--- src/rtl/cpu_pkg.sv ---
// Shared definitions for the MIPS datapath immediate-generation stage.
//   imm_mode_e : immediate extension modes carried on in_mode
//   occ_e      : occupancy of the two-entry output/skid buffer
//   MODE_W     : width of the mode select
package cpu_pkg;

  localparam int MODE_W = 2;

  typedef enum logic [MODE_W-1:0] {
    IMM_SIGN   = 2'd0,
    IMM_ZERO   = 2'd1,
    IMM_UPPER  = 2'd2,
    IMM_BRANCH = 2'd3
  } imm_mode_e;

  typedef enum logic [1:0] {
    OCC_EMPTY = 2'd0,
    OCC_ONE   = 2'd1,
    OCC_TWO   = 2'd2
  } occ_e;

endpackage

--- src/rtl/imm_extend_comb.sv ---
// Purely combinational immediate extension.
//   in_imm  [IN_W]   raw immediate
//   in_mode [MODE_W] SIGN / ZERO / UPPER / BRANCH
//   result  [OUT_W]  extended operand
// Build option IMM_EXTEND_BRANCH_EN: when defined, mode 3 sign-extends and
// shifts left by BR_SHIFT; when undefined, mode 3 is identical to SIGN and
// no shifter exists.
module imm_extend_comb
  import cpu_pkg::*;
#(
  parameter int IN_W     = 16,
`ifdef IMM_EXTEND_BRANCH_EN
  parameter int BR_SHIFT = 2,
`endif
  parameter int OUT_W    = 32
) (
  input  logic [IN_W-1:0]   in_imm,
  input  logic [MODE_W-1:0] in_mode,
  output logic [OUT_W-1:0]  result
);

  logic signed [IN_W-1:0]  imm_s;
  logic signed [OUT_W-1:0] sext;
  logic        [OUT_W-1:0] zext;
  logic        [OUT_W-1:0] upper;

  assign imm_s = signed'(in_imm);
  // Size cast of a signed operand replicates the sign bit; this also
  // degenerates cleanly when OUT_W == IN_W.
  assign sext  = OUT_W'(imm_s);
  assign zext  = OUT_W'(in_imm);
  assign upper = zext << (OUT_W - IN_W);

  always_comb begin
    result = sext;
    case (imm_mode_e'(in_mode))
      IMM_SIGN:   result = sext;
      IMM_ZERO:   result = zext;
      IMM_UPPER:  result = upper;
`ifdef IMM_EXTEND_BRANCH_EN
      IMM_BRANCH: result = sext <<< BR_SHIFT;
`else
      IMM_BRANCH: result = sext;
`endif
      default:    result = sext;
    endcase
  end

endmodule

--- src/rtl/imm_extend_pipe.sv ---
// Registered immediate-generation stage at the ID/EX boundary.
// Extension is done combinationally on the input; only extended results are
// stored, in an output register plus one skid register (2-entry FIFO).
//   clk, reset      clock, synchronous active-high reset
//   flush           drop everything held; an input firing this cycle is lost
//   in_valid/ready  upstream handshake (in_ready is a flop, !TWO)
//   in_imm, in_mode raw immediate and extension mode
//   out_valid/ready downstream handshake (out_valid is a flop)
//   out_imm         extended operand, out_neg its MSB
// Build option IMM_EXTEND_BRANCH_EN enables the branch-offset shift for mode 3.
module imm_extend_pipe
  import cpu_pkg::*;
#(
  parameter int IN_W     = 16,
  parameter int OUT_W    = 32,
  parameter int BR_SHIFT = 2
) (
  input  logic              clk,
  input  logic              reset,
  input  logic              flush,
  input  logic              in_valid,
  output logic              in_ready,
  input  logic [IN_W-1:0]   in_imm,
  input  logic [MODE_W-1:0] in_mode,
  output logic              out_valid,
  input  logic              out_ready,
  output logic [OUT_W-1:0]  out_imm,
  output logic              out_neg
);

  if ((OUT_W < IN_W) || (OUT_W < IN_W + BR_SHIFT)) begin : g_width_check
    $error("imm_extend_pipe: OUT_W too narrow for IN_W/BR_SHIFT");
  end

  logic signed [OUT_W-1:0] ext_p0;
  logic signed [OUT_W-1:0] out_data_p1;
  logic signed [OUT_W-1:0] skid_data_p1;
  occ_e state_q, state_d;
  logic rdy_q, vld_q;
  logic load_out, load_skid, move_skid;
  logic in_fire, out_fire;

  // Stage p0: combinational extension of the incoming immediate
  imm_extend_comb #(
    .IN_W     (IN_W),
`ifdef IMM_EXTEND_BRANCH_EN
    .BR_SHIFT (BR_SHIFT),
`endif
    .OUT_W    (OUT_W)
  ) u_ext (
    .in_imm  (in_imm),
    .in_mode (in_mode),
    .result  (ext_p0)
  );

  assign in_fire  = in_valid & rdy_q;
  assign out_fire = vld_q & out_ready;

  always_comb begin
    state_d   = state_q;
    load_out  = 1'b0;
    load_skid = 1'b0;
    move_skid = 1'b0;
    if (flush) begin
      state_d = OCC_EMPTY;
    end else begin
      case (state_q)
        OCC_EMPTY: begin
          if (in_fire) begin
            state_d  = OCC_ONE;
            load_out = 1'b1;
          end
        end
        OCC_ONE: begin
          if (in_fire && out_fire) begin
            load_out = 1'b1;
          end else if (in_fire) begin
            state_d   = OCC_TWO;
            load_skid = 1'b1;
          end else if (out_fire) begin
            state_d = OCC_EMPTY;
          end
        end
        OCC_TWO: begin
          // in_ready is low here, so only the drain case exists.
          if (out_fire) begin
            state_d   = OCC_ONE;
            move_skid = 1'b1;
          end
        end
        default: state_d = OCC_EMPTY;
      endcase
    end
  end

  // Stage p1: output and skid registers with occupancy state
  always_ff @(posedge clk) begin
    if (reset) begin
      state_q      <= OCC_EMPTY;
      rdy_q        <= 1'b1;
      vld_q        <= 1'b0;
      out_data_p1  <= '0;
      skid_data_p1 <= '0;
    end else begin
      state_q <= state_d;
      rdy_q   <= (state_d != OCC_TWO);
      vld_q   <= (state_d != OCC_EMPTY);
      if (load_out) begin
        out_data_p1 <= ext_p0;
      end else if (move_skid) begin
        out_data_p1 <= skid_data_p1;
      end
      if (load_skid) begin
        skid_data_p1 <= ext_p0;
      end
    end
  end

  assign in_ready  = rdy_q;
  assign out_valid = vld_q;
  assign out_imm   = out_data_p1;
  assign out_neg   = out_data_p1[OUT_W-1];

endmodule
--- config.mk ---
export PLATFORM = asap7
export DESIGN_NAME = imm_extend_pipe
export DESIGN_NICKNAME = d
export VERILOG_FILES = /design/src/rtl/cpu_pkg.sv /design/src/rtl/imm_extend_comb.sv /design/src/rtl/imm_extend_pipe.sv
export SDC_FILE = /design/constraint.sdc
export NUM_CORES = 1
export LEC_CHECK = 0
export ABC_AREA = 1
export BUFFER_PORTS_ARGS = -buffer_cell BUFx2_ASAP7_75t_R
export CAP_MARGIN = 20
export CORE_UTILIZATION = 60
export CORNER = BC
export DETAILED_ROUTE_END_ITERATION = 8
export PLACE_DENSITY_LB_ADDON = 0.15
export SLEW_MARGIN = 20
export SYNTH_ARGS = -nofsm -noshare
export SYNTH_HDL_FRONTEND = slang
export SYNTH_HIERARCHICAL = 1
export SYNTH_MINIMUM_KEEP_SIZE = 0
export SYNTH_SLANG_ARGS = --single-unit
--- constraint.sdc ---
# times in ps, capacitances in fF
create_clock -name clk -period 357 [get_ports clk]
set_clock_uncertainty 5 [all_clocks]
set_input_delay 17.85 -clock clk [delete_from_list [all_inputs] [get_ports clk]]
set_output_delay 17.85 -clock clk [all_outputs]
set_load 0.5 [all_outputs]
==> results.py, run 1 <==
metrics = {
    "synthesis": {
        "yosysTopAreaCell": "DFFHQNx1",
        "syn_avg_cell_area_um2": 0.129,
        "synth_top_area_frac": 0.310,
        "synthesis.area_um2": 63.9,
        "syn_nets": 519,
        "seq_area_frac_synth": 0.310,
        "synth_area_leaders": "DFFHQNx1 (31%), NAND3x1 (20%), AOI21x1 (12%)",
        "synthArstFlopShare": 0,
        "synth-seq-cells": 68,
        "ys_types": 22,
        "netlist_top_cells_count": "INVx1 (88), NAND3x1 (78), DFFHQNx1 (68)",
        "synth_most_common_cell": "INVx1",
        "synthCells": 496,
        "yosysWarnings": 33,
        "synth_flop_cell": "DFFHQNx1",
    },
    "pwr": {
        "leakage_uw": 0.0416,
        "ir_worst_vdd_uv": 3020,
        "power_density_nw_per_um2": 9560,
    },
    "clock_network": {
        "cts_tree": "built",
        "clkLatencyLatePin_ps": 46,
        "clk_pin_slew_ps": 25,
        "clk_path_buf_depth": 2,
        "cts-root-buf": "BUFx2",
        "clock_sinks": 68,
        "h-tree-depth": 3,
        "postCtsSetupRepairBufs": 0,
        "cts_buffers": 9,
    },
    "critical_path": {
        "cp-startpoint": "in_ready",
        "worstSetupEndpoint": "out_imm[13]",
        "crit_family": "simple AND/OR/NAND/NOR gates",
        "cp.depth": 8,
        "slowest_stage": "DFFHQNx1",
        "reg2regPathDepth": 8,
        "worst-path-buf-inv": 2,
        "reg2reg_to": "out_imm[13]",
        "cp_max_fo": 25,
        "path_class": "register to register",
        "startpoint_type": "register",
        "rrSetupSlack_ps": 122,
        "required_ps": 397,
        "rr_startpoint": "in_ready",
        "crit_chain": "INVx2 > NAND2x1 > NOR2x2 > NAND2x2 > BUFx3 > OAI21x1 > NAND2x1 > AOI21x1",
        "cpPeakStageDelay_ps": 46,
        "cp-end-kind": "register",
        "critPathMostFrequentCell": "NAND2x1",
        "cp.arrival_ps": 275,
    },
    "die": {
        "coreArea_um2": 102,
        "row_count": 37,
        "ios": 58,
        "die_area_um2": 152,
        "die_h_um": 12.3,
        "initial_core_util": 0.624,
        "die_w_um": 12.3,
    },
    "detailed_routing": {
        "dr_total_vias": 4077,
        "ant_nets": 0,
        "drtIter0Drc": 100,
        "vias_per_cell": 6.51,
        "wl_um": 1090,
        "wl_per_cell_um": 1.74,
        "route.detailed.drc": 0,
        "firstDrtPassIters": 4,
    },
    "sta": {
        "setup_viol": 0,
        "fin_crit_ps": 235,
        "slew_headroom": 0.431,
        "finalCritPeriodShare": 0.659,
        "tightest_slew_ps": 182,
        "setup_tns_ps": 0,
        "fmax_mhz": 4250,
        "hold-worst-slack_ps": 2.10,
        "hold_viol": 0,
        "rsz0062_at_grt": "false",
        "report.final.slew_viol_count": 0,
    },
    "finish": {
        "syn2layout_area_growth_pct": 8.80,
        "design_area_um2": 69.6,
        "nNetsFinal": 571,
        "stdcell_count": 626,
        "layout-drive-gt1-share": 0.255,
        "fillers": 561,
        "insertedDiodeCount": 0,
    },
    "placement": {
        "dp_cells": 595,
        "place_congestion": 0.537,
        "hpwl_um": 751,
        "io_buffers": 57,
        "post_dp_cell_area_um2": 67.0,
    },
    "grt": {
        "grt_usage": 0.0926,
        "grt_pass1_vias": 4057,
        "grt_start_max_net_pins": 39,
        "grt_first_pass_wirelength_um": 1840,
        "overflow": 0,
    },
    "min_path": {
        "worstHoldPathType": "input port to register",
    },
    "outcome": {
        "status": "complete, no violations",
    },
    "flow_run": {
        "cap_violations": 0,
    },
}
## how the worst min path moves through the flow
stage | from | end | slack, ps | cells past startpoint
4_1_cts | in_imm[2] | skid_data_p1[2] | 0.07 | 4
3_5_place_dp | skid_data_p1[6] | skid_data_p1[6] | 45 | 2
2_1_floorplan | in_imm[0] | skid_data_p1[0] | 32 | 3
5_1_grt | out_ready | in_ready | 2 | 4
3_3_place_gp | skid_data_p1[6] | skid_data_p1[6] | 44 | 2
6_report | out_ready | in_ready | 2 | 4
## routing by layer
metal,GRT usage,routed length (um),vias to the layer above
M1,-,-,1692
M2,0.204,418,2170
M3,0.190,553,169
M4,0.0264,73,46
M5,0.0314,41,0
M6,0,0,0
M7,0,0,-
## placed cells by master, fill, tap and decap left out, types with 7 or more instances in the layout
cell type and instances:
NAND2x1 37, NAND3x1 78, BUFx3 7, INVx1 88, OA21x2 32, BUFx2 83, AOI21x1 67, OAI21x1 48
NOR2x1 19, DFFHQNx1 68
## final cells by class
| type | count | area [um2] | area share |
|---|---|---|---|
| multi-input cells | 293 | 35.6 | 0.512 |
| flip-flops and latches | 68 | 19.8 | 0.285 |
| repair buffers | 83 | 6.37 | 0.0916 |
| inverters | 93 | 4.17 | 0.0599 |
| well taps | 74 | 2.16 | 0.0310 |
| clock buffers | 15 | 1.43 | 0.0205 |
## worst reg2reg max path, delay by kind of cell (launching register included)
family	cells	stage delay (ps)
flip-flops	1	46
AND/OR/NAND/NOR	4	88
buffers and inverters	2	52
AO/OA/AOI/OAI	2	43
## repair_timing
action                                 4_1_cts  5_1_grt
endpoints found under the hold margin       15        1
hold buffers                                15        1
gates resized for setup                      0        0
## metrics by stage
stage | setup WS (ps) | total power [uW] | utilization
6_report | 122 | 665 | 0.679
5_1_grt | 114 | 685 | 0.679
4_1_cts | 128 | 667 | 0.678
3_5_place_dp | 124 | 491 | 0.653
3_3_place_gp | 128 | 489 | 0.653
2_1_floorplan | 179 | 468 | -
## sequential cells by signal, summed over array words and instances (netlist names)
name / count
state_q: 2
out_imm: 32
out_valid: 1
skid_data_p1: 32
in_ready: 1
## where the power goes
part,internal (uW),leakage [uW],switching (uW)
Sequential,309,0.0111,8.61
Combinational,61.5,0.0295,104
Clock,82.5,0.00101,101
Total,453,0.0416,213
## logic make-up after synthesis
kind of cell / share of synthesized area
AND/OR/NAND/NOR: 0.289
flip-flops: 0.310
AO/OA/AOI/OAI: 0.267
buffers and inverters: 0.134
Note: power is estimated with default switching activity, not from simulation.
==> run 2, diff against run 1 <==
CORE_UTILIZATION = 59   (was 60)
clock period = 245 ps   (was 357 ps; I/O delays follow)
==> results.py, run 2 (synthesis gave the netlist of run 1 again) <==
metrics = {
    "outcome": {
        "status": "complete, no violations",
    },
    "sta": {
        "finalCritPeriodShare": 0.905,
        "report.final.slew_viol_count": 0,
        "rsz0062_at_grt": "false",
        "hold_viol": 0,
        "slew_headroom": 0.567,
        "tightest_slew_ps": 138,
        "hold-worst-slack_ps": 4.36,
        "fin_crit_ps": 222,
        "setup_tns_ps": 0,
        "fmax_mhz": 4510,
        "setup_viol": 0,
    },
    "critical_path": {
        "cp-end-kind": "register",
        "rrSetupSlack_ps": 23,
        "path_class": "register to register",
        "cp.arrival_ps": 252,
        "startpoint_type": "register",
        "cpPeakStageDelay_ps": 51,
        "cp_max_fo": 32,
        "required_ps": 275,
        "critPathMostFrequentCell": "NAND2x1",
        "crit_chain": "NAND2x1 > NOR2x2 > BUFx3 > NAND3x1 > NAND2x1 > AOI21x1",
        "worst-path-buf-inv": 1,
        "crit_family": "simple AND/OR/NAND/NOR gates",
        "slowest_stage": "DFFHQNx1",
    },
    "clock_network": {
        "cts_buffers": 9,
        "h-tree-depth": 3,
        "clk_path_buf_depth": 2,
        "cts_resized": 0,
        "cts-root-buf": "BUFx2",
        "clock_sinks": 68,
        "clk_pin_slew_ps": 24,
        "cts_tree": "built",
        "clkLatencyLatePin_ps": 45,
    },
    "detailed_routing": {
        "ant_nets": 0,
        "route.detailed.drc": 0,
        "vias_per_cell": 6.37,
        "dr_total_vias": 4079,
        "wl_um": 1080,
        "firstDrtPassIters": 3,
        "drtIter0Drc": 91,
        "wl_per_cell_um": 1.68,
    },
    "finish": {
        "final_cell_mix": "INVx1 (88), BUFx2 (88), NAND3x1 (78)",
        "stdcell_count": 640,
        "final_core_util": 0.668,
        "fillers": 601,
        "insertedDiodeCount": 0,
        "syn2layout_area_growth_pct": 11.1,
        "multi_input_comb_area_um2": 35.6,
        "seqCellArea_um2": 19.8,
        "layout-drive-gt1-share": 0.271,
        "nNetsFinal": 583,
    },
    "die": {
        "ios": 58,
        "coreArea_um2": 106,
        "initial_core_util": 0.601,
        "row_count": 38,
        "die_area_um2": 154,
        "die_h_um": 12.4,
        "die_w_um": 12.4,
    },
    "grt": {
        "grt_first_pass_wirelength_um": 1840,
        "grt_pass1_vias": 4123,
        "grt_start_max_net_pins": 43,
        "grt_usage": 0.0918,
        "overflow": 0,
    },
    "pwr": {
        "power_density_nw_per_um2": 13900,
        "leakage_uw": 0.0432,
        "ir_worst_vdd_uv": 5660,
    },
    "placement": {
        "io_buffers": 57,
        "hpwl_um": 781,
        "place_congestion": 0.540,
        "dp_cells": 605,
    },
    "flow_run": {
        "cap_violations": 0,
    },
    "min_path": {
        "worstHoldPathType": "input port to register",
    },
}
[run 2: cell types whose count changed in the layout (fill, tap and decap cells not counted)]
cell | previous run | this run
BUFx6f | 3 | 9
BUFx4f | 4 | 2
BUFx12 | 1 | 2
BUFx3 | 7 | 9
BUFx2 | 83 | 88
[run 2: worst reg2reg max path, stage delays in order (launching register included)]
cell and delay (ps):
DFFHQNx1 51, NAND2x1 21, NOR2x2 16, BUFx3 46
NAND3x1 54, NAND2x1 10, AOI21x1 9
[run 2: power by group]
part / internal, uW / switching, uW / total, uW / leakage [uW]
Combinational: 92.5 / 152 / 245 / 0.0311
Sequential: 450 / 12.3 / 462 / 0.0111
Clock: 133 / 144 / 278 / 0.00111
Total: 676 / 309 / 985 / 0.0432
[run 2: cell type report]
type                            count  share of cell area
Clock buffer                       15              0.0211
Inverter                           93              0.0587
Tap cell                           76              0.0312
Sequential cell                    68               0.279
Multi-Input combinational cell    293               0.501
Timing Repair Buffer               95               0.109
[run 2: worst paths after layout]
check                   start               end  depth (start not counted)
max reg2reg        state_q[1]       out_imm[13]                          6
max                state_q[1]       out_imm[13]                          6
min reg2reg  skid_data_p1[21]       out_imm[21]                          3
min                in_imm[15]  skid_data_p1[15]                          5
[run 2: per-stage QoR]
step | power, uW | worst slack (ps) | area, um2
floorplan | 683 | 66.6 | 63.9
global placement | 716 | 41.1 | 68.1
detailed placement | 718 | 38.3 | 68.1
CTS | 991 | 35.7 | 71.0
global route | 1010 | 25.5 | 71.0
finish | 985 | 23.2 | 71.0
[run 2: routing by layer]
metal | vias up | share of wire | wire length [um] | track usage
M7 | - | 0 | 0 | 0
M5 | 0 | 0.038 | 41 | 0.0310
M6 | 0 | 0 | 0 | 0
M1 | 1716 | - | - | -
M4 | 45 | 0.054 | 58 | 0.0279
M2 | 2194 | 0.39 | 423 | 0.197
M3 | 124 | 0.51 | 551 | 0.191
[run 2: repair_timing]
item / in CTS / in global routing
hold endpoints to repair: 38 / 0
setup buffers: 0 / 0
hold buffers: 20 / 0
==> run 3, diff against run 2 <==
RECOVER_POWER = 100   (was not set)
==> results.py, run 3 (synthesis gave the netlist of run 1 again) <==
metrics = {
    "outcome": {
        "status": "complete, no violations",
    },
    "die": {
        "die_w_um": 12.4,
        "coreArea_um2": 106,
        "ios": 58,
        "initial_core_util": 0.601,
        "die_area_um2": 154,
        "die_h_um": 12.4,
        "row_count": 38,
    },
    "critical_path": {
        "cp.arrival_ps": 250,
        "required_ps": 275,
        "slowest_stage": "DFFHQNx1",
        "reg2regPathDepth": 6,
        "rrSetupSlack_ps": 25,
        "cp-end-kind": "register",
        "critPathMostFrequentCell": "NAND2x1",
        "crit_chain": "NAND2x1 > NOR2x2 > BUFx3 > NAND3x1 > NAND2x1 > AOI21x1",
        "reg2reg_to": "out_imm[13]",
        "worst-path-buf-inv": 1,
        "cp_max_fo": 32,
        "cpPeakStageDelay_ps": 51,
        "rr_startpoint": "state_q[1]",
        "crit_family": "simple AND/OR/NAND/NOR gates",
        "path_class": "register to register",
        "startpoint_type": "register",
    },
    "grt": {
        "grt_usage": 0.0918,
        "grt_pass1_vias": 4123,
        "grt_first_pass_wirelength_um": 1840,
        "grt_start_max_net_pins": 43,
        "overflow": 0,
    },
    "sta": {
        "fmax_mhz": 4550,
        "tightest_slew_ps": 139,
        "report.final.slew_viol_count": 0,
        "slew_headroom": 0.567,
        "fin_crit_ps": 220,
        "rsz0062_at_grt": "false",
        "setup_viol": 0,
        "hold_viol": 0,
        "setup_tns_ps": 0,
        "finalCritPeriodShare": 0.896,
    },
    "pwr": {
        "netSwitchingFraction": 0.314,
        "power_frac_seq": 0.469,
        "finalPower_uw": 984,
        "pwr-share-clk": 0.282,
        "power_density_nw_per_um2": 13900,
        "internal_power_uw": 676,
        "ir_worst_vdd_uv": 5670,
        "p_comb_frac": 0.248,
        "leakage_uw": 0.0431,
        "p_sw_uw": 309,
    },
    "min_path": {
        "worstHoldEndpoint": "state_q[0]",
        "worstHoldPathType": "input port to register",
        "hold_depth": 5,
        "min_from": "in_valid",
    },
    "clock_network": {
        "cts-root-buf": "BUFx2",
        "cts_resized": 0,
        "clk_pin_slew_ps": 24,
        "clk_path_buf_depth": 2,
        "cts_tree": "built",
        "cts_buffers": 9,
        "clkLatencyLatePin_ps": 45,
        "h-tree-depth": 3,
        "clock_sinks": 68,
    },
    "placement": {
        "hpwl_um": 781,
        "io_buffers": 57,
        "place_congestion": 0.540,
    },
    "finish": {
        "insertedDiodeCount": 0,
        "syn2layout_area_growth_pct": 11.0,
        "final_cell_mix": "INVx1 (89), BUFx2 (89), NAND3x1 (78)",
        "fillers": 599,
        "nNetsFinal": 583,
        "layout-drive-gt1-share": 0.268,
    },
    "detailed_routing": {
        "route.detailed.drc": 0,
        "wl_um": 1080,
        "firstDrtPassIters": 3,
        "wl_per_cell_um": 1.68,
        "drtIter0Drc": 94,
        "dr_total_vias": 4066,
        "ant_nets": 0,
        "vias_per_cell": 6.35,
    },
    "flow_run": {
        "cap_violations": 0,
    },
}
-- run 3: cell count changes in the layout (fill, tap and decap cells not counted) --
cell / delta
BUFx2: +1
BUFx3: -1
INVx1: +1
INVx2: -1
NAND2x1: +1
NAND2x2: -1
-- run 3: power groups by stage --
stage,Clock (uW),Combinational [uW],Sequential (uW)
CTS,282,247,462
detailed placement,0,239,479
global placement,0,237,479
floorplan,0,204,478
finish,278,244,462
global route,294,257,463
-- run 3: per-stage QoR --
step / setup WS (ps) / util / hold slack, ps / cells / area, um2
floorplan: 66.6 / - / 26.3 / 496 / 63.9
global placement: 41.1 / 0.640 / 42.6 / 605 / 68.1
detailed placement: 38.3 / 0.640 / 43.0 / 605 / 68.1
CTS: 35.7 / 0.668 / 2.37 / 640 / 71.0
global route: 17.8 / 0.667 / 1.44 / 640 / 71.0
finish: 25.4 / 0.667 / 4.35 / 640 / 71.0
-- run 3: area by class of cell --
type	count	area, um2	share of cell area
clock buffers	15	1.50	0.0212
inverters	93	4.16	0.0586
multi-input cells	293	35.6	0.501
flip-flops and latches	68	19.8	0.279
well taps	76	2.22	0.0312
repair buffers	95	7.70	0.108
-- run 3: how the worst max path moves through the flow --
stage	start	slack, ps	depth (start not counted)	end
floorplan	state_q[1]	67	6	skid_data_p1[16]
global placement	state_q[1]	41	6	out_imm[24]
detailed placement	state_q[1]	38	6	out_imm[18]
CTS	state_q[1]	36	6	out_imm[24]
global route	state_q[1]	18	5	skid_data_p1[5]
finish	state_q[1]	25	6	out_imm[13]
-- run 3: worst reg2reg max path: stages, from the launching register on --
cell and delay (ps):
DFFHQNx1 51, NAND2x1 21, NOR2x2 14, BUFx3 45
NAND3x1 54, NAND2x1 10, AOI21x1 9
-- run 3: repair_timing --
| action | CTS | global route |
|---|---|---|
| setup buffers | 0 | 0 |
| endpoints found under the hold margin | 38 | 0 |
| hold buffers | 20 | 0 |
-- run 3: layer usage --
layer | wire (um) | up-vias | GRT usage | share of wire
M1 | - | 1716 | - | -
M2 | 425 | 2179 | 0.197 | 0.40
M3 | 549 | 126 | 0.191 | 0.51
M4 | 58 | 45 | 0.0279 | 0.054
M5 | 41 | 0 | 0.0310 | 0.038
M6 | 0 | 0 | 0 | 0
M7 | 0 | - | 0 | 0
